[src/rtl/synthesijer_fcomp64_issue.sv]
// -----------------------------------------------------------------------------
// synthesijer_fcomp64_issue
//
// Issue/capture stage in front of the 64-bit floating-point compare core.
// Takes one compare request from the generated method FSM and translates the
// HLS comparison code into the core's operation byte. It then fires a single
// nd pulse, waits for the core's valid, and returns a registered result with a
// one-cycle done pulse. The caller therefore never depends on core latency.
//
// Ports
//   clk, reset        system clock, synchronous active-high reset
//   req               request strobe, sampled only while idle
//   a, b              IEEE-754 double operands
//   op                0=LT 1=LEQ 2=GT 3=GEQ 4=EQ 5=NEQ (6/7 illegal)
//   busy              high from the cycle after accept until the cycle after done
//   done              one-cycle completion pulse
//   result            compare outcome, held until the next done
//   error             illegal op (or timeout), held with result
//   cmp_a/b/opcode/nd request side of the compare core
//   cmp_result/valid  response side of the compare core
//
// Optional feature: define SYNTHESIJER_FCOMP64_ISSUE_TIMEOUT_EN to abort a
// request after TIMEOUT_CYCLES cycles in WAIT. The abort returns result=0 and
// error=1. Without the macro, WAIT waits indefinitely.
// -----------------------------------------------------------------------------
module synthesijer_fcomp64_issue #(
  parameter int TIMEOUT_CYCLES = 64
) (
  input  logic        clk,
  input  logic        reset,
  input  logic        req,
  input  logic [63:0] a,
  input  logic [63:0] b,
  input  logic [2:0]  op,
  output logic        busy,
  output logic        done,
  output logic        result,
  output logic        error,
  output logic [63:0] cmp_a,
  output logic [63:0] cmp_b,
  output logic [7:0]  cmp_opcode,
  output logic        cmp_nd,
  input  logic        cmp_result,
  input  logic        cmp_valid
);

  if (TIMEOUT_CYCLES < 2 || TIMEOUT_CYCLES > 65535) begin : g_bad_timeout
    $error("TIMEOUT_CYCLES must lie in 2..65535");
  end

  typedef enum logic [1:0] {
    S_IDLE,
    S_ISSUE,
    S_WAIT,
    S_DONE
  } state_t;

  state_t     state_q, state_d;
  logic [7:0] opcode_map;
  logic       illegal_op;
  logic       load_req;
  logic       capture;
  logic       abort;

`ifdef SYNTHESIJER_FCOMP64_ISSUE_TIMEOUT_EN
  localparam logic [15:0] TIMEOUT_LAST = 16'(TIMEOUT_CYCLES - 1);
  logic [15:0] wait_cnt;
`endif

  // HLS comparison code -> compare-core operation byte (bits 7:6 always 0).
  always_comb begin
    // NOTE: every signal written here gets a default first, so no path
    // through the case can leave it unassigned and infer a latch.
    opcode_map = 8'h00;
    illegal_op = 1'b0;
    case (op)
      3'd0:    opcode_map = 8'h0C;  // LT
      3'd1:    opcode_map = 8'h1C;  // LEQ
      3'd2:    opcode_map = 8'h24;  // GT
      3'd3:    opcode_map = 8'h34;  // GEQ
      3'd4:    opcode_map = 8'h14;  // EQ
      3'd5:    opcode_map = 8'h2C;  // NEQ
      default: illegal_op = 1'b1;
    endcase
  end

  // Next-state logic. The ISSUE state never looks at cmp_valid: the core
  // cannot answer in the same cycle as nd, so anything seen there is stale.
  always_comb begin
    state_d  = state_q;
    load_req = 1'b0;
    capture  = 1'b0;
    abort    = 1'b0;
    case (state_q)
      S_IDLE: begin
        if (req) begin
          load_req = 1'b1;
          state_d  = illegal_op ? S_DONE : S_ISSUE;
        end
      end
      S_ISSUE: state_d = S_WAIT;
      S_WAIT: begin
        // A valid in the limit cycle takes priority over the timeout.
        if (cmp_valid) begin
          capture = 1'b1;
          state_d = S_DONE;
        end
`ifdef SYNTHESIJER_FCOMP64_ISSUE_TIMEOUT_EN
        else if (wait_cnt == TIMEOUT_LAST) begin
          abort   = 1'b1;
          state_d = S_DONE;
        end
`endif
      end
      S_DONE:  state_d = S_IDLE;
      default: state_d = S_IDLE;
    endcase
  end

  // State and output registers. All outputs decode from state_d, so each one
  // lines up exactly with the state it describes.
  always_ff @(posedge clk) begin
    if (reset) begin
      state_q    <= S_IDLE;
      busy       <= 1'b0;
      done       <= 1'b0;
      result     <= 1'b0;
      error      <= 1'b0;
      cmp_a      <= '0;
      cmp_b      <= '0;
      cmp_opcode <= '0;
      cmp_nd     <= 1'b0;
    end else begin
      // NOTE: non-blocking assignments so every register samples the values
      // from before this edge, independent of statement order.
      state_q <= state_d;
      busy    <= (state_d != S_IDLE);
      done    <= (state_d == S_DONE);
      cmp_nd  <= (state_d == S_ISSUE);

      // Operands and opcode stay stable through ISSUE and WAIT.
      if (load_req) begin
        cmp_a      <= a;
        cmp_b      <= b;
        cmp_opcode <= opcode_map;
        if (illegal_op) begin
          result <= 1'b0;
          error  <= 1'b1;
        end
      end

      if (capture) begin
        result <= cmp_result;
        error  <= 1'b0;
      end

      if (abort) begin
        result <= 1'b0;
        error  <= 1'b1;
      end
    end
  end

`ifdef SYNTHESIJER_FCOMP64_ISSUE_TIMEOUT_EN
  // Counts WAIT cycles. It is cleared on the edge that enters WAIT and
  // advances once per cycle spent in WAIT.
  always_ff @(posedge clk) begin
    if (reset) begin
      wait_cnt <= '0;
    end else if (state_q != S_WAIT) begin
      wait_cnt <= '0;
    end else begin
      wait_cnt <= wait_cnt + 16'd1;
    end
  end
`endif

endmodule

[config.mk]
export PLATFORM = asap7
export DESIGN_NAME = synthesijer_fcomp64_issue
export DESIGN_NICKNAME = d
export VERILOG_FILES = /design/src/rtl/synthesijer_fcomp64_issue.sv
export SDC_FILE = /design/constraint.sdc
export NUM_CORES = 1
export LEC_CHECK = 0
export BUFFER_PORTS_ARGS = -buffer_cell BUFx2_ASAP7_75t_R
export CAP_MARGIN = 20
export CORE_UTILIZATION = 35
export CORNER = WC
export DETAILED_ROUTE_END_ITERATION = 12
export PLACE_DENSITY_LB_ADDON = 0.15
export SYNTH_ARGS = -nofsm -noshare
export SYNTH_HDL_FRONTEND = slang
export SYNTH_SLANG_ARGS = --single-unit
[constraint.sdc]
# times in ps, capacitances in fF
create_clock -name clk -period 305 [get_ports clk]
set_input_delay 30.5 -clock clk [delete_from_list [all_inputs] [get_ports clk]]
set_output_delay 30.5 -clock clk [all_outputs]
set_load 3 [all_outputs]
[asap7_excerpts/config.mk]
# Excerpt of asap7/config.mk
# A value set with ?= is a default, which the design's own settings replace.
export DONT_USE_CELLS          = *x1p*_ASAP7* *xp*_ASAP7*
export DONT_USE_CELLS          += SDF* ICG*
export IO_PLACER_H             ?= M4
export IO_PLACER_V             ?= M5
export MIN_ROUTING_LAYER       ?= M2
export MIN_CLK_ROUTING_LAYER   ?= M4
export MAX_ROUTING_LAYER       ?= M7
[asap7_excerpts/tech.lef]
# Excerpt of asap7/lef/asap7_tech_1x_201209.lef
LAYER M2
  TYPE ROUTING ;
  DIRECTION HORIZONTAL ;
  WIDTH 0.018 ;
  PITCH 0.045 0.036 ;
END M2
LAYER M3
  TYPE ROUTING ;
  DIRECTION VERTICAL ;
  PITCH 0.036 ;
  WIDTH 0.018 ;
END M3
LAYER M4
  TYPE ROUTING ;
  DIRECTION HORIZONTAL ;
  PITCH 0.048 ;
  WIDTH 0.024 ;
END M4
LAYER M5
  TYPE ROUTING ;
  DIRECTION VERTICAL ;
  PITCH 0.048 ;
  WIDTH 0.024 ;
END M5
LAYER M6
  TYPE ROUTING ;
  DIRECTION HORIZONTAL ;
  PITCH 0.064 ;
  WIDTH 0.032 ;
END M6
LAYER M7
  TYPE ROUTING ;
  DIRECTION VERTICAL ;
  PITCH 0.064 ;
  WIDTH 0.032 ;
  TYPE ROUTING ;
  DIRECTION VERTICAL ;
END M7
# Excerpt of asap7/lef/asap7sc7p5t_28_R_1x_220121a.lef
SITE asap7sc7p5t
  CLASS CORE ;
  SIZE 0.054 BY 0.270 ;
END asap7sc7p5t
[asap7_excerpts/setRC.tcl]
# Excerpt of asap7/setRC.tcl
# kohm/um and fF/um, for estimates until the routed wires are extracted.
set_layer_rc -layer M2 -resistance 4.62311E-02 -capacitance 1.84542E-01
set_layer_rc -layer M3 -resistance 3.63251E-02 -capacitance 1.53955E-01
set_layer_rc -layer M4 -resistance 2.03083E-02 -capacitance 1.89434E-01
set_layer_rc -layer M5 -resistance 1.93005E-02 -capacitance 1.71593E-01
set_layer_rc -layer M6 -resistance 1.18619E-02 -capacitance 1.76146E-01
set_layer_rc -layer M7 -resistance 1.25311E-02 -capacitance 1.47030E-01
set_wire_rc -signal -resistance 3.23151E-02 -capacitance 1.73323E-01
set_wire_rc -clock -resistance 5.13971E-02 -capacitance 1.44549E-01
[asap7_excerpts/cells.lib]
/* An excerpt, not the whole library; the values are those that the flow read. Cells: for some kinds
   of gate, the type with the most total area after synthesis of run 1. Some cells of the worst
   setup path after layout of run 1 are included. Some of that path's arcs have their delay table,
   with only the index points near the path's slews and loads. Where several tables fit an arc's
   edges, the slowest sets its delay; tables that set no delay on this path are left out. The other
   tables are samples, cut to their first index points. All files have the units and conditions of
   the first. Other cells, attributes and tables are omitted. */
/* asap7/lib/NLDM/asap7sc7p5t_INVBUF_RVT_SS_nldm_220122.lib.gz */
library (asap7sc7p5t_INVBUF_RVT_SS_nldm_211120) {
  delay_model : table_lookup;
  capacitive_load_unit (1,ff);
  leakage_power_unit : "1pW";
  time_unit : "1ps";
  voltage_unit : "1V";
  nom_temperature : 100;
  nom_voltage : 0.63;
  operating_conditions (PVT_0P63V_100C) {
    process : 1;
    temperature : 100;
    voltage : 0.63;
  }
  lu_table_template (delay_template_7x7_x1) {
    variable_1 : input_net_transition;
    variable_2 : total_output_net_capacitance;
  }
  cell (BUFx12f_ASAP7_75t_R) {
    area : 0.26244;
    pin (Y) {
      direction : output;
      function : "A";
      timing () {
        related_pin : "A";
        timing_sense : positive_unate;
        timing_type : combinational;
        cell_rise (delay_template_7x7_x1) {
          index_1 ("10, 20, 40");
          index_2 ("23.04, 46.08");
          values ( \
            "33.6961, 46.7635", \
            "37.3318, 50.3473", \
            "43.8158, 56.9376" \
          );
        }
      }
    }
    pin (A) {
      direction : input;
      capacitance : 2.17579;
      rise_capacitance : 2.17579;
      fall_capacitance : 2.17482;
    }
  }
  cell (BUFx3_ASAP7_75t_R) {
    area : 0.08748;
    leakage_power () {
      value : 2828.85;
    }
    pin (Y) {
      direction : output;
      function : "A";
    }
    pin (A) {
      direction : input;
      capacitance : 0.587707;
      rise_capacitance : 0.587656;
      fall_capacitance : 0.587707;
    }
  }
  cell (BUFx6f_ASAP7_75t_R) {
    area : 0.1458;
    pin (Y) {
      direction : output;
      function : "A";
      timing () {
        related_pin : "A";
        timing_sense : positive_unate;
        timing_type : combinational;
        cell_rise (delay_template_7x7_x1) {
          index_1 ("40, 80");
          index_2 ("5.76, 11.52");
          values ( \
            "36.4116, 43.1712", \
            "45.89, 52.7456" \
          );
        }
      }
    }
    pin (A) {
      direction : input;
      capacitance : 1.11924;
      rise_capacitance : 1.11924;
      fall_capacitance : 1.11802;
    }
  }
  cell (INVx1_ASAP7_75t_R) {
    area : 0.04374;
    leakage_power () {
      value : 707.158;
    }
    pin (Y) {
      direction : output;
      function : "!A";
    }
    pin (A) {
      direction : input;
      capacitance : 0.578766;
      rise_capacitance : 0.578766;
      fall_capacitance : 0.578112;
    }
  }
}
/* asap7/lib/NLDM/asap7sc7p5t_OA_RVT_SS_nldm_211120.lib.gz */
library (asap7sc7p5t_OA_RVT_SS_nldm_211120) {
  lu_table_template (delay_template_7x7_x1) {
    variable_1 : input_net_transition;
    variable_2 : total_output_net_capacitance;
  }
  power_lut_template (power_template_7x7_x1) {
    variable_1 : input_transition_time;
    variable_2 : total_output_net_capacitance;
  }
  cell (OA211x2_ASAP7_75t_R) {
    area : 0.11664;
    leakage_power () {
      value : 2244.72;
    }
    pin (Y) {
      direction : output;
      function : "(A1 * B * C) + (A2 * B * C)";
      timing () {
        related_pin : "B";
        timing_sense : positive_unate;
        timing_type : combinational;
        when : "(A1 * A2 * C)";
        cell_fall (delay_template_7x7_x1) {
          index_1 ("10, 20");
          index_2 ("1.44, 2.88");
          values ( \
            "54.3689, 60.5942", \
            "57.5715, 63.7942" \
          );
        }
      }
      internal_power () {
        related_pin : "C";
        when : "(!A1 * A2 * B)";
        rise_power (power_template_7x7_x1) {
          index_1 ("5, 10, 20");
          index_2 ("1.44, 2.88, 5.76");
          values ( \
            "0.144204, 0.147983, 0.153356", \
            "0.143526, 0.147316, 0.152739", \
            "0.142332, 0.146423, 0.15177" \
          );
        }
      }
    }
    pin (A1) {
      direction : input;
      capacitance : 0.452518;
      rise_capacitance : 0.450054;
      fall_capacitance : 0.452518;
    }
    pin (A2) {
      direction : input;
      capacitance : 0.481403;
      rise_capacitance : 0.481403;
      fall_capacitance : 0.480953;
    }
    pin (B) {
      direction : input;
      capacitance : 0.364942;
      rise_capacitance : 0.364942;
      fall_capacitance : 0.359935;
    }
    pin (C) {
      direction : input;
      capacitance : 0.375156;
      rise_capacitance : 0.375156;
      fall_capacitance : 0.368269;
    }
  }
}
/* asap7/lib/NLDM/asap7sc7p5t_SEQ_RVT_SS_nldm_220123.lib */
library (asap7sc7p5t_SEQ_RVT_SS_nldm_220123) {
  lu_table_template (delay_template_7x7) {
    variable_1 : input_net_transition;
    variable_2 : total_output_net_capacitance;
  }
  power_lut_template (passive_power_template_7x1) {
    variable_1 : input_transition_time;
  }
  cell (DFFHQNx1_ASAP7_75t_R) {
    area : 0.2916;
    leakage_power () {
      value : 3148.24;
    }
    pin (QN) {
      direction : output;
      function : "IQN";
      timing () {
        related_pin : "CLK";
        timing_sense : non_unate;
        timing_type : rising_edge;
        cell_fall (delay_template_7x7) {
          index_1 ("10, 20, 40, 80");
          index_2 ("1.44, 2.88, 5.76");
          values ( \
            "79.0601, 92.1511, 111.196", \
            "82.6789, 95.7604, 114.813", \
            "89.5065, 102.591, 121.647", \
            "100.137, 113.216, 132.27" \
          );
        }
      }
    }
    pin (CLK) {
      direction : input;
      capacitance : 0.446638;
      rise_capacitance : 0.446567;
      fall_capacitance : 0.446638;
      internal_power () {
        when : "(!D * !QN)";
        fall_power (passive_power_template_7x1) {
          index_1 ("5, 10");
          values ( \
            "0.451302, 0.449199" \
          );
        }
      }
    }
    pin (D) {
      direction : input;
      capacitance : 0.524726;
      rise_capacitance : 0.524726;
      fall_capacitance : 0.518657;
    }
    ff (IQN,IQNN) {
      clocked_on : "CLK";
      next_state : "!D";
    }
  }
}
/* asap7/lib/NLDM/asap7sc7p5t_SIMPLE_RVT_SS_nldm_211120.lib.gz */
library (asap7sc7p5t_SIMPLE_RVT_SS_nldm_211120) {
  lu_table_template (delay_template_7x7_x1) {
    variable_1 : input_net_transition;
    variable_2 : total_output_net_capacitance;
  }
  cell (NAND2x1_ASAP7_75t_R) {
    area : 0.08748;
    leakage_power () {
      value : 1019.9;
    }
    pin (Y) {
      direction : output;
      function : "(!A) + (!B)";
      timing () {
        related_pin : "B";
        timing_sense : negative_unate;
        timing_type : combinational;
        cell_fall (delay_template_7x7_x1) {
          index_1 ("40, 80");
          index_2 ("0.72, 1.44");
          values ( \
            "17.6222, 22.6604", \
            "22.5577, 29.4689" \
          );
        }
      }
    }
    pin (A) {
      direction : input;
      capacitance : 0.924899;
      rise_capacitance : 0.924899;
      fall_capacitance : 0.89242;
    }
    pin (B) {
      direction : input;
      capacitance : 0.924444;
      rise_capacitance : 0.924352;
      fall_capacitance : 0.924444;
    }
  }
  cell (NAND3x2_ASAP7_75t_R) {
    area : 0.2916;
    pin (Y) {
      direction : output;
      function : "(!A) + (!B) + (!C)";
      timing () {
        related_pin : "B";
        timing_sense : negative_unate;
        timing_type : combinational;
        cell_rise (delay_template_7x7_x1) {
          index_1 ("40, 80, 160");
          index_2 ("1.44, 2.88, 5.76");
          values ( \
            "30.3091, 35.4245, 44.7999", \
            "40.782, 47.8488, 59.6118", \
            "55.6548, 65.2852, 81.3634" \
          );
        }
      }
    }
    pin (A) {
      direction : input;
      capacitance : 2.46724;
      rise_capacitance : 2.46419;
      fall_capacitance : 2.46724;
    }
    pin (B) {
      direction : input;
      capacitance : 2.40927;
      rise_capacitance : 2.40927;
      fall_capacitance : 2.32231;
    }
    pin (C) {
      direction : input;
      capacitance : 2.20627;
      rise_capacitance : 2.20627;
      fall_capacitance : 2.10353;
    }
  }
}
# After elaboration in Yosys (flattened, before gate mapping)
# Cells that the tools add are included.
word_totals:
  reg_bits: 143
  inputBits: 136
  out_inout_bits: 141
  wordCells: 41
classes:
  eq_ne: 11
  n_mux: 12
  bitwise: 1
  reduce_logical: 8
op_table:
  columns: ["op", "n"]
  rows:
  - ["6-bit one-hot mux with 6 select lines", 1]
  - ["2-bit one-hot mux with 4 select lines", 1]
  - ["1-bit 2-to-1 mux", 7]
  - ["2-bit equality test, second input constant", 3]
  - ["3-bit by 2-bit equality test with 1-bit output, second input constant", 2]
  - ["3-bit equality test, second input constant", 2]
  - ["2-bit 2-to-1 mux", 3]
  - ["6-bit OR reduction", 1]
  - ["2-bit by 1-bit equality test with 1-bit output, second input constant", 2]
  - ["2-bit AND reduction", 2]
  - ["2-bit nonzero test", 2]
  - ["3-bit by 1-bit equality test with 1-bit output, second input constant", 1]
  - ["3-bit zero test", 1]
  - ["2-bit zero test", 1]
  - ["2-bit by 1-bit inequality test with 1-bit output, second input constant", 1]
  - ["2-bit OR reduction", 1]
  - ["1-bit NOT", 1]

# Depth between registers and ports, before layout
# Gate-level depths: netlist of run 1.
depth:
  word_depth: 6
  mapped_depth: 7
  mapped_depth_nobuf: 3

# Worst setup path after synthesis of run 1
# No wires, ideal clock.
synth_path:
  path_type: "register to register"
  start: "register state_q[0]"
  end: "register cmp_a[38]"
  setup_time_ps: 27.6
  t_arrival_ps: 298.0
  t_required_ps: 277.4
  path_slack_ps: -20.6
  path_stages_with_launch: 7
  n_path_buf: 4
  synth_period_minus_slack_ps: 325.6
  path_cell_list: "DFFHQNx1 -> BUFx6f -> NAND3x2 -> BUFx6f -> BUFx2 -> OA211x2 -> BUFx2"
synth_via:
  elab_chain_cells: 2
synth_lines:
  columns: ["element", "line", "rtl"]
  rows:
  - ["from (decl)", "58", "state_t state_q, state_d;"]
  - ["from (signal assigned)", "136", "state_q <= state_d;"]
  - ["2-bit zero test", "94", "case (state_q)"]
  - ["1-bit 2-to-1 mux", "94", null]
  - ["to (signal assigned)", "129", "cmp_a <= '0;"]
  - ["to (signal assigned)", "143", "cmp_a <= a;"]
  - ["to (decl)", "39", "output logic [63:0] cmp_a,"]
# Every way passes these cells.
# A chain may end at the register's enable or synchronous reset.

# Final worst setup path of run 1
layout_path:
  start: "register state_q[0]"
  end: "register cmp_b[44]"
layout_via:
  elab_chain_cells: 2
layout_lines:
  columns: ["element", "line", "rtl"]
  rows:
  - ["2-bit zero test", "94", null]
  - ["1-bit 2-to-1 mux", "94", null]
  - ["to (signal assigned)", "130", "cmp_b <= '0;"]
  - ["to (signal assigned)", "144", "cmp_b <= b;"]
  - ["to (decl)", "40", "output logic [63:0] cmp_b,"]
# Every way passes these cells.

# Cells and area after synthesis of run 1, for the excerpt's cell types
synth_cells_by_type:
  columns: ["lib_cell", "n", "total_area_um2"]
  rows:
  - ["DFFHQNx1", 139, 40.532]
  - ["OA211x2", 131, 15.280]
  - ["NAND2x1", 132, 11.547]
  - ["BUFx3", 105, 9.185]
  - ["INVx1", 142, 6.211]
  - ["BUFx12f", 14, 3.674]
  - ["BUFx6f", 2, 0.292]
  - ["NAND3x2", 1, 0.292]
  - ["other types (15)", 83, 6.838]
  - ["total", 749, 93.851]

# Worst setup path after layout of run 1, arc by arc
# Loads are pin plus wire capacitance. Wire resistance can move a delay away from a plain table lookup.
layout_path_start:
  path_type: "register to register"
  launch_clock_arrival_ps: 121.8
layout_arcs:
  columns: ["lib_cell", "pins", "edge_in_out", "input_wire_delay_ps", "input_slew_ps", "load_cap_fF", "arc_delay_ps"]
  rows:
  - ["DFFHQNx1", "CLK to QN", "rise to fall", 0.0, 23.6, 3.01, 97.8]
  - ["NAND3x2", "B to Y", "fall to rise", 0.2, 56.6, 3.36, 42.3]
  - ["BUFx6f", "A to Y", "rise to rise", 0.1, 46.1, 10.69, 42.7]
  - ["BUFx12f", "A to Y", "rise to rise", 1.9, 34.3, 24.00, 38.9]
  - ["NAND2x1", "B to Y", "rise to fall", 8.7, 47.6, 0.54, 17.2]
  - ["OA211x2", "B to Y", "fall to fall", 0.0, 18.5, 0.81, 54.3]
layout_path_end:
  t_arrival_ps: 426.2
  t_required_ps: 417.3
  path_slack_ps: -8.8

==> flow_metrics.tcl, run 1 <==
set metrics [dict create \
    pwr-share-clk 0.372 \
    hold_viol 0 \
    ys_types 23 \
    clk_latency_ps 122 \
    r2r-end "cmp_b[44]" \
    dr_wl_m3_um 1066 \
    crit_chain "NAND3x2 -> BUFx6f -> BUFx12f -> NAND2x1 -> OA211x2" \
    seq_area_frac_synth 0.4319 \
    status "finished with violations" \
    dr_wl_m4_um 159 \
    overflow 0 \
    wl_m2_um 884 \
    grt_pass1_vias 7068 \
    finalWorstSetupSlack_ps -8.829 \
    end_kind "flip-flop" \
    critPathKind "flip-flop to flip-flop" \
    fin_crit_sh 1.029 \
    synth_area_leaders "DFFHQNx1 (43%), OA211x2 (16%), NAND2x1 (12%)" \
    startpoint_type "flip-flop" \
    powerDensity_nw_per_um2 10180 \
    slowest_delay_ps 98 \
    async_flop_share 0 \
    fin_cells 1424 \
    numCtsBuffers 17 \
    finalSetupTns_ps -205.8 \
    period_minus_slack_ps 313.8 \
    min_to "cmp_a[19]" \
    syn_inst 749 \
    grt_util_all_layers 0.07564 \
    rsz0062_at_grt "true" \
    drive_gt1_frac 0.6718 \
    finalNetCount 1427 \
    hp-class "primary input to flip-flop" \
    yosysMostFrequentCell "INVx1" \
    syn_avg_cell_area_um2 0.1253 \
    grt_pass1_wl_um 3343 \
    yosysTopAreaCellShare 0.4319 \
    vdd_ir_drop_max_uv 5251 \
    min_from "a[19]" \
    power.switching_uw 382.1 \
    crit_family "flip-flops" \
    clockRootBuffer "BUFx4" \
    routed_via_density 5.509 \
    die_area_um2 337.6 \
    synth_area_um2 93.85 \
    core_um2 264.2 \
    die-width_um 18.38 \
    skew_ps 7.735 \
    fmax_mhz 3186 \
    row_count 60 \
    worst-r2r-setup-slack_ps -9 \
    clock_sinks 139 \
    seqPwrFrac 0.356 \
    clkTransAtPathRegs_ps 27 \
    critPathMaxFanout 29 \
    maxCapViolCount 0 \
    switching_share 0.2645 \
    diodes 0 \
    utilization 0.5371 \
    total_power_uw 1444 \
    die_h_um 18.38 \
    ctsLongestPathBuffers 2 \
    p_leak_uw 1.855 \
    setup_viol 67 \
    cp.arrival_ps 426 \
    required_ps 417 \
    port_buffers 272 \
    worstMarginPinSlew_ps 102.6 \
    drc 0 \
    ios 277 \
    grt_max_degree 30 \
    yosysWarnings 1 \
    drv_slew 0 \
    gp_congestion 0.5377 \
    violations "setup timing" \
    ys_seq_elements 139 \
    ff2ff_path_depth 5 \
    routedWlPerCell_um 1.587 \
    first_iter_violations 181 \
    num_vias 7845 \
    ys_top_cells_by_count "INVx1 (142), DFFHQNx1 (139), NAND2x1 (132)" \
    relSlewSlack 0.6795 \
    synthFlopType "DFFHQNx1" \
    timing.hold.ws_ps 7.315 \
    dp.cells 994 \
    routed_wl_um 2260 \
    cp_num_buf_inv 2 \
    r2r-start "state_q[0]" \
    whs_path_depth 4 \
    yosysTopAreaCell "DFFHQNx1" \
    antenna_left 0 \
    dp_hpwl_um 1496 \
    p_int_uw 1060 \
    start_util 0.3552 \
    tritoncts "built" \
    area_growth_pct 51.20 \
    pwr-share-comb 0.272 \
    drtPass1Iterations 4 \
    htreeDepth 4 \
    slowest_stage "DFFHQNx1" \
]
[layout make-up]
type                    instances  area, um^2
fillers                      1429       122.3
repair buffers                700       54.97
flip-flops and latches        139       40.53
multi-input cells             286       29.63
inverters                     143       6.284
clock buffers                  26       6.211
well taps                     120       3.499
clock inverters                 6      0.6124
tie cells                       4      0.1750
[cell families (layout without fill, tap and decap cells)]
family / Yosys count / count (layout) / synth area share
AO/OA/AOI/OAI: 143 / 143 / 0.1787
buffers and inverters: 323 / 875 / 0.2532
flip-flops: 139 / 139 / 0.4319
other: 1 / 4 / 0.0004661
AND/OR/NAND/NOR: 143 / 143 / 0.1358
[metal layers]
metal	up-vias	track usage	part of all wire
M1	3301	-	-
M2	3969	0.1655	0.39
M3	397	0.1414	0.47
M4	178	0.02633	0.070
M5	0	0.04067	0.065
M6	0	0	0
M7	-	0	0
[layout by cell type, fill, tap and decap left out, drive strengths merged]
master and instances:
BUF 726, INV 149, DFFHQN 139, NAND2 132, OA211 131, OA21 5
AND3 4, TIELO 4, AND2 3, AO21 2, AOI211 2, NAND3 1
NOR2 1, AND5 1, AOI21 1, OA31 1, AO32 1, OR3 1
[repair_timing]
action / in CTS / in global routing
pin swaps: 1 / 2
gates resized for setup: 22 / 95
endpoints found under the hold margin: 139 / 51
setup buffers: 14 / 93
cloned: 0 / 0
hold buffers: 209 / 82
endpoints found under the setup margin: 142 / 264
[per-stage QoR]
| step | worst slack (ps) | cell area [um^2] |
|---|---|---|
| global route | -17.36 | 141.9 |
| detailed placement | -7.152 | 103.3 |
| CTS | -6.327 | 127.3 |
| floorplan | -14.89 | 94.60 |
| global placement | -5.347 | 103.3 |
| finish | -8.829 | 141.9 |
[worst max path at each step]
stage	slack, ps	end	cells after the start	start
final	-9	cmp_b[44]	5	state_q[0]
after global routing	-17	cmp_a[16]	5	state_q[0]
after CTS	-6	cmp_b[55]	5	state_q[0]
after detailed placement	-7	cmp_b[0]	5	state_q[0]
after global placement	-5	cmp_a[63]	5	state_q[0]
after floorplan	-15	cmp_a[39]	7	state_q[0]
[flip-flops by register name, summed over array words and instances, names as in the netlist]
signal	flops
result	1
cmp_opcode	4
cmp_nd	1
error	1
state_q	2
done	1
busy	1
cmp_a	64
cmp_b	64
[worst register-to-register path: cells and delay by family (launching register included)]
family          cells  stage delay (ps)
compound gates      1               54
buf+inv             2               84
flops               1               98
simple gates        2               68
[power groups by stage]
stage	sequential [uW]	clock, uW	combinational, uW
2_1_floorplan	530	0	269
3_3_place_gp	534	0	280
3_5_place_dp	533	0	281
4_1_cts	519	545	329
5_1_grt	517	559	411
6_report	514	537	393
(Power assumes the default switching activity.)
==> run 2: changes to the inputs <==
Settings changed: CORE_UTILIZATION 35 to 45.
==> flow_metrics.tcl, run 2 (same netlist as run 1, synthesis figures left out) <==
set metrics [dict create \
    num_vias 8165 \
    top_regs "cmp_a (64), cmp_b (64), cmp_opcode (4)" \
    end_kind "flip-flop" \
    pwr-share-clk 0.315 \
    grt_pass1_wl_um 3445 \
    grt_max_degree 45 \
    hp-class "primary input to flip-flop" \
    skew_ps 6.449 \
    die-width_um 16.44 \
    clock_sinks 139 \
    drv_slew 0 \
    vdd_ir_drop_max_uv 4023 \
    worstMarginPinSlew_ps 89.38 \
    finalWorstSetupSlack_ps -20.22 \
    ctsLongestPathBuffers 2 \
    drive_gt1_frac 0.6904 \
    die_area_um2 270.3 \
    critPathMaxFanout 7 \
    routed_wl_um 2520 \
    maxCapViolCount 0 \
    port_buffers 272 \
    switching_share 0.2753 \
    row_count 53 \
    die_h_um 16.44 \
    final_cell_mix "BUFx2 (569), INVx1 (142), DFFHQNx1 (139), OA211x2 (131), NAND2x1 (108)" \
    core_um2 205.5 \
    setup_viol 124 \
    pwr-share-comb 0.316 \
    dp_hpwl_um 1463 \
    routed_via_density 5.774 \
    required_ps 415 \
    p_leak_uw 1.935 \
    critPathKind "flip-flop to flip-flop" \
    numCtsBuffers 17 \
    drtPass1Iterations 4 \
    fmax_mhz 3075 \
    drc 0 \
    clockRootBuffer "BUFx4" \
    grt_util_all_layers 0.09879 \
    hold_viol 0 \
    finalSetupTns_ps -1369 \
    violations "setup timing" \
    rsz0062_at_grt "true" \
    seqPwrFrac 0.368 \
    p_int_uw 1013 \
    fillers 924 \
    gp_congestion 0.5530 \
    layout_commonest_cell "BUFx2" \
    power.switching_uw 385.5 \
    fin_crit_sh 1.066 \
    powerDensity_nw_per_um2 9614 \
    cp.arrival_ps 435 \
    grt_pass1_vias 7590 \
    finalNetCount 1432 \
    first_iter_violations 142 \
    dp.cells 982 \
    tritoncts "built" \
    timing.hold.ws_ps 8.388 \
    antenna_left 0 \
    area_growth_pct 55.21 \
    overflow 0 \
    startpoint_type "flip-flop" \
    fin_cells 1414 \
    ios 277 \
    clk_latency_ps 121 \
    clkTransAtPathRegs_ps 23 \
    htreeDepth 4 \
    diodes 0 \
    total_power_uw 1400 \
    period_minus_slack_ps 325.2 \
    status "finished with violations" \
    relSlewSlack 0.7207 \
    routedWlPerCell_um 1.782 \
    place_ws_ps -16.98 \
    start_util 0.4566 \
]
==> run 2: worst max-delay path, cell delays in order (launching register included) <==
cell	delay (ps)
DFFHQNx1	97
NAND3x2	47
BUFx12f	39
BUFx12f	29
BUFx12f	30
NAND2x1	13
OA211x2	55
==> run 2: power by group through the flow <==
stage / Sequential (uW) / Combinational [uW] / Clock, uW
floorplan: 530 / 269 / 0
global placement: 533 / 281 / 0
detailed placement: 533 / 284 / 0
CTS: 521 / 366 / 446
global route: 518 / 460 / 461
finish: 516 / 443 / 441
==> run 2: layer usage <==
layer	vias up	global-route usage	routed length, um
M6	0	0	0
M1	3310	-	-
M3	552	0.2081	1310
M2	4123	0.1912	814
M7	-	0	0
M4	180	0.04149	250
M5	0	0.04211	145
==> run 2: timing repair <==
item                                    CTS  global route
endpoints found under the setup margin  129           263
endpoints found under the hold margin   139            37
pin swaps                                 4            18
resized for setup                        83           109
hold buffers                            209            67
gates cloned                             12             4
setup buffers                            13            98
==> run 2: cell type report <==
class,count,area (um^2),share of cell area
Clock inverter,7,0.5686,0.003904
Tie cell,4,0.1750,0.001201
Timing Repair Buffer,705,58.98,0.4049
Sequential cell,139,40.53,0.2783
Tap cell,106,3.091,0.02122
Inverter,143,6.284,0.04314
Clock buffer,24,4.957,0.03403
Multi-Input combinational cell,286,31.08,0.2134
==> run 2: worst paths after layout <==
path | startpoint | end | slack [ps] | depth (start not counted)
setup reg to reg | state_q[0] | cmp_b[33] | -20 | 6
setup / recovery | state_q[0] | cmp_b[33] | -20 | 6
hold / removal | reset | cmp_opcode[2] | 8 | 5
hold reg to reg | cmp_opcode[2] | cmp_opcode[2] | 86 | 1
==> run 2: through the flow <==
stage	instance area, um^2	util
floorplan	94.60	-
global placement	103.2	0.5018
detailed placement	103.2	0.5018
CTS	130.7	0.6356
global route	145.7	0.7087
finish	145.7	0.7087
==> run 3: changes to the inputs <==
==> constraint.sdc (replaced) <==
# times in ps, capacitances in fF
create_clock -name clk -period 305 [get_ports clk]
set_input_delay 30.5 -clock clk [delete_from_list [all_inputs] [get_ports clk]]
set_output_delay 30.5 -clock clk [all_outputs]
set_load 1 [all_outputs]
==> flow_metrics.tcl, run 3 (same netlist as run 1, synthesis figures left out) <==
set metrics [dict create \
    status "finished with violations" \
    violations "setup timing" \
    hp-class "primary input to flip-flop" \
    htreeDepth 4 \
    fmax_mhz 3073 \
    final_cell_mix "BUFx2 (583), INVx1 (142), DFFHQNx1 (139), OA211x2 (131), NAND2x1 (111)" \
    r2r-end "cmp_a[58]" \
    setup_viol 123 \
    drc 0 \
    critPathKind "flip-flop to flip-flop" \
    first_iter_violations 95 \
    utilization 0.6834 \
    die_h_um 16.44 \
    die-width_um 16.44 \
    worst-r2r-setup-slack_ps -20 \
    worstMarginPinSlew_ps 89.25 \
    numCtsBuffers 17 \
    top_regs "cmp_a (64), cmp_b (64), cmp_opcode (4)" \
    relSlewSlack 0.7211 \
    core_um2 205.5 \
    clkTransAtPathRegs_ps 23 \
    vdd_ir_drop_max_uv 4090 \
    end_kind "flip-flop" \
    tritoncts "built" \
    routedWlPerCell_um 1.762 \
    diodes 0 \
    grt_pass1_vias 7568 \
    period_minus_slack_ps 325.4 \
    layout_commonest_cell "BUFx2" \
    r2r-start "state_q[0]" \
    drive_gt1_frac 0.6744 \
    port_buffers 272 \
    start_util 0.4566 \
    cp.arrival_ps 436 \
    maxCapViolCount 0 \
    num_vias 7885 \
    routed_via_density 5.802 \
    critPathMaxFanout 8 \
    finalNetCount 1377 \
    required_ps 416 \
    area_growth_pct 49.68 \
    row_count 53 \
    dp_hpwl_um 1463 \
    hold_viol 0 \
    drtPass1Iterations 4 \
    startpoint_type "flip-flop" \
    routed_wl_um 2394 \
    place_ws_ps -16.98 \
    clock_sinks 139 \
    gp_congestion 0.5530 \
    powerDensity_nw_per_um2 9505 \
    min_from "reset" \
    clockRootBuffer "BUFx4" \
    finalWorstSetupSlack_ps -20.43 \
    rsz0062_at_grt "true" \
    dp.cells 982 \
    ios 277 \
    clk_latency_ps 121 \
    fin_cells 1359 \
    ff2ff_path_depth 6 \
    overflow 0 \
    p_leak_uw 1.819 \
    min_to "cmp_opcode[2]" \
    antenna_left 0 \
    skew_ps 6.562 \
    ctsLongestPathBuffers 2 \
    fin_crit_sh 1.067 \
    grt_pass1_wl_um 3432 \
    whs_path_depth 5 \
    grt_util_all_layers 0.09845 \
    die_area_um2 270.3 \
    drv_slew 0 \
    grt_max_degree 45 \
]
[run 3: changes by cell type in the layout (fill, tap and decap cells not counted), sizes merged]
cell	delta
BUF	-55
[run 3: worst max-delay path: stages, from the launching register on]
cell and delay, ps:
DFFHQNx1 97, NAND3x2 47, BUFx6f 39, BUFx12f 29
BUFx12f 31, NAND2x1 14, OA211x2 54
[run 3: how the worst max path moves through the flow]
stage          slack, ps        from  depth (start not counted)   endpoint
2_1_floorplan        -15  state_q[0]                          7  cmp_a[39]
3_3_place_gp         -10  state_q[0]                          3  cmp_a[26]
3_5_place_dp         -17  state_q[0]                          3  cmp_a[26]
4_1_cts              -21  state_q[0]                          6  cmp_b[14]
5_1_grt              -27  state_q[1]                          6  cmp_b[31]
6_report             -20  state_q[0]                          6  cmp_a[58]
[run 3: what timing repair did]
item / 4_1_cts / 5_1_grt
gates cloned: 12 / 4
setup endpoints to repair: 124 / 185
hold endpoints to repair: 139 / 38
setup buffers: 9 / 47
pin swaps: 4 / 15
hold buffers: 207 / 69
gates resized for setup: 75 / 45
[run 3: power breakdown]
| group | switching, uW | total, uW | internal, uW |
|---|---|---|---|
| Combinational | 145 | 373 | 227 |
| Clock | 169 | 443 | 273 |
| Sequential | 29.5 | 520 | 490 |
[run 3: per-stage QoR]
step | power, uW | TNS, ps | cell area, um^2 | hold slack, ps
finish | 1335 | -1411 | 140.5 | 9.504
global route | 1373 | -2434 | 140.5 | 0.2346
CTS | 1294 | -1526 | 130.1 | -43.42
detailed placement | 781.1 | -827.3 | 103.2 | 66.76
global placement | 778.3 | -329.4 | 103.2 | 67.13
floorplan | 763.0 | -1871 | 94.60 | 23.50
[run 3: cell type report]
type / instances / area [um^2]
clock buffer: 24 / 4.957
clock inverter: 7 / 0.5686
fill: 962 / 65.07
inverter: 143 / 6.284
multi-input combinational: 286 / 30.91
sequential: 139 / 40.53
tap: 106 / 3.091
tie: 4 / 0.1750
timing repair buffer: 650 / 53.96
[run 3: routing by layer]
| metal | routed length [um] | global-route usage | up-vias |
|---|---|---|---|
| M4 | 244 | 0.04135 | 173 |
| M5 | 133 | 0.04120 | 0 |
| M1 | - | - | 3200 |
| M6 | 0 | 0 | 0 |
| M3 | 1231 | 0.2080 | 533 |
| M2 | 784 | 0.1905 | 3979 |
| M7 | 0 | 0 | - |
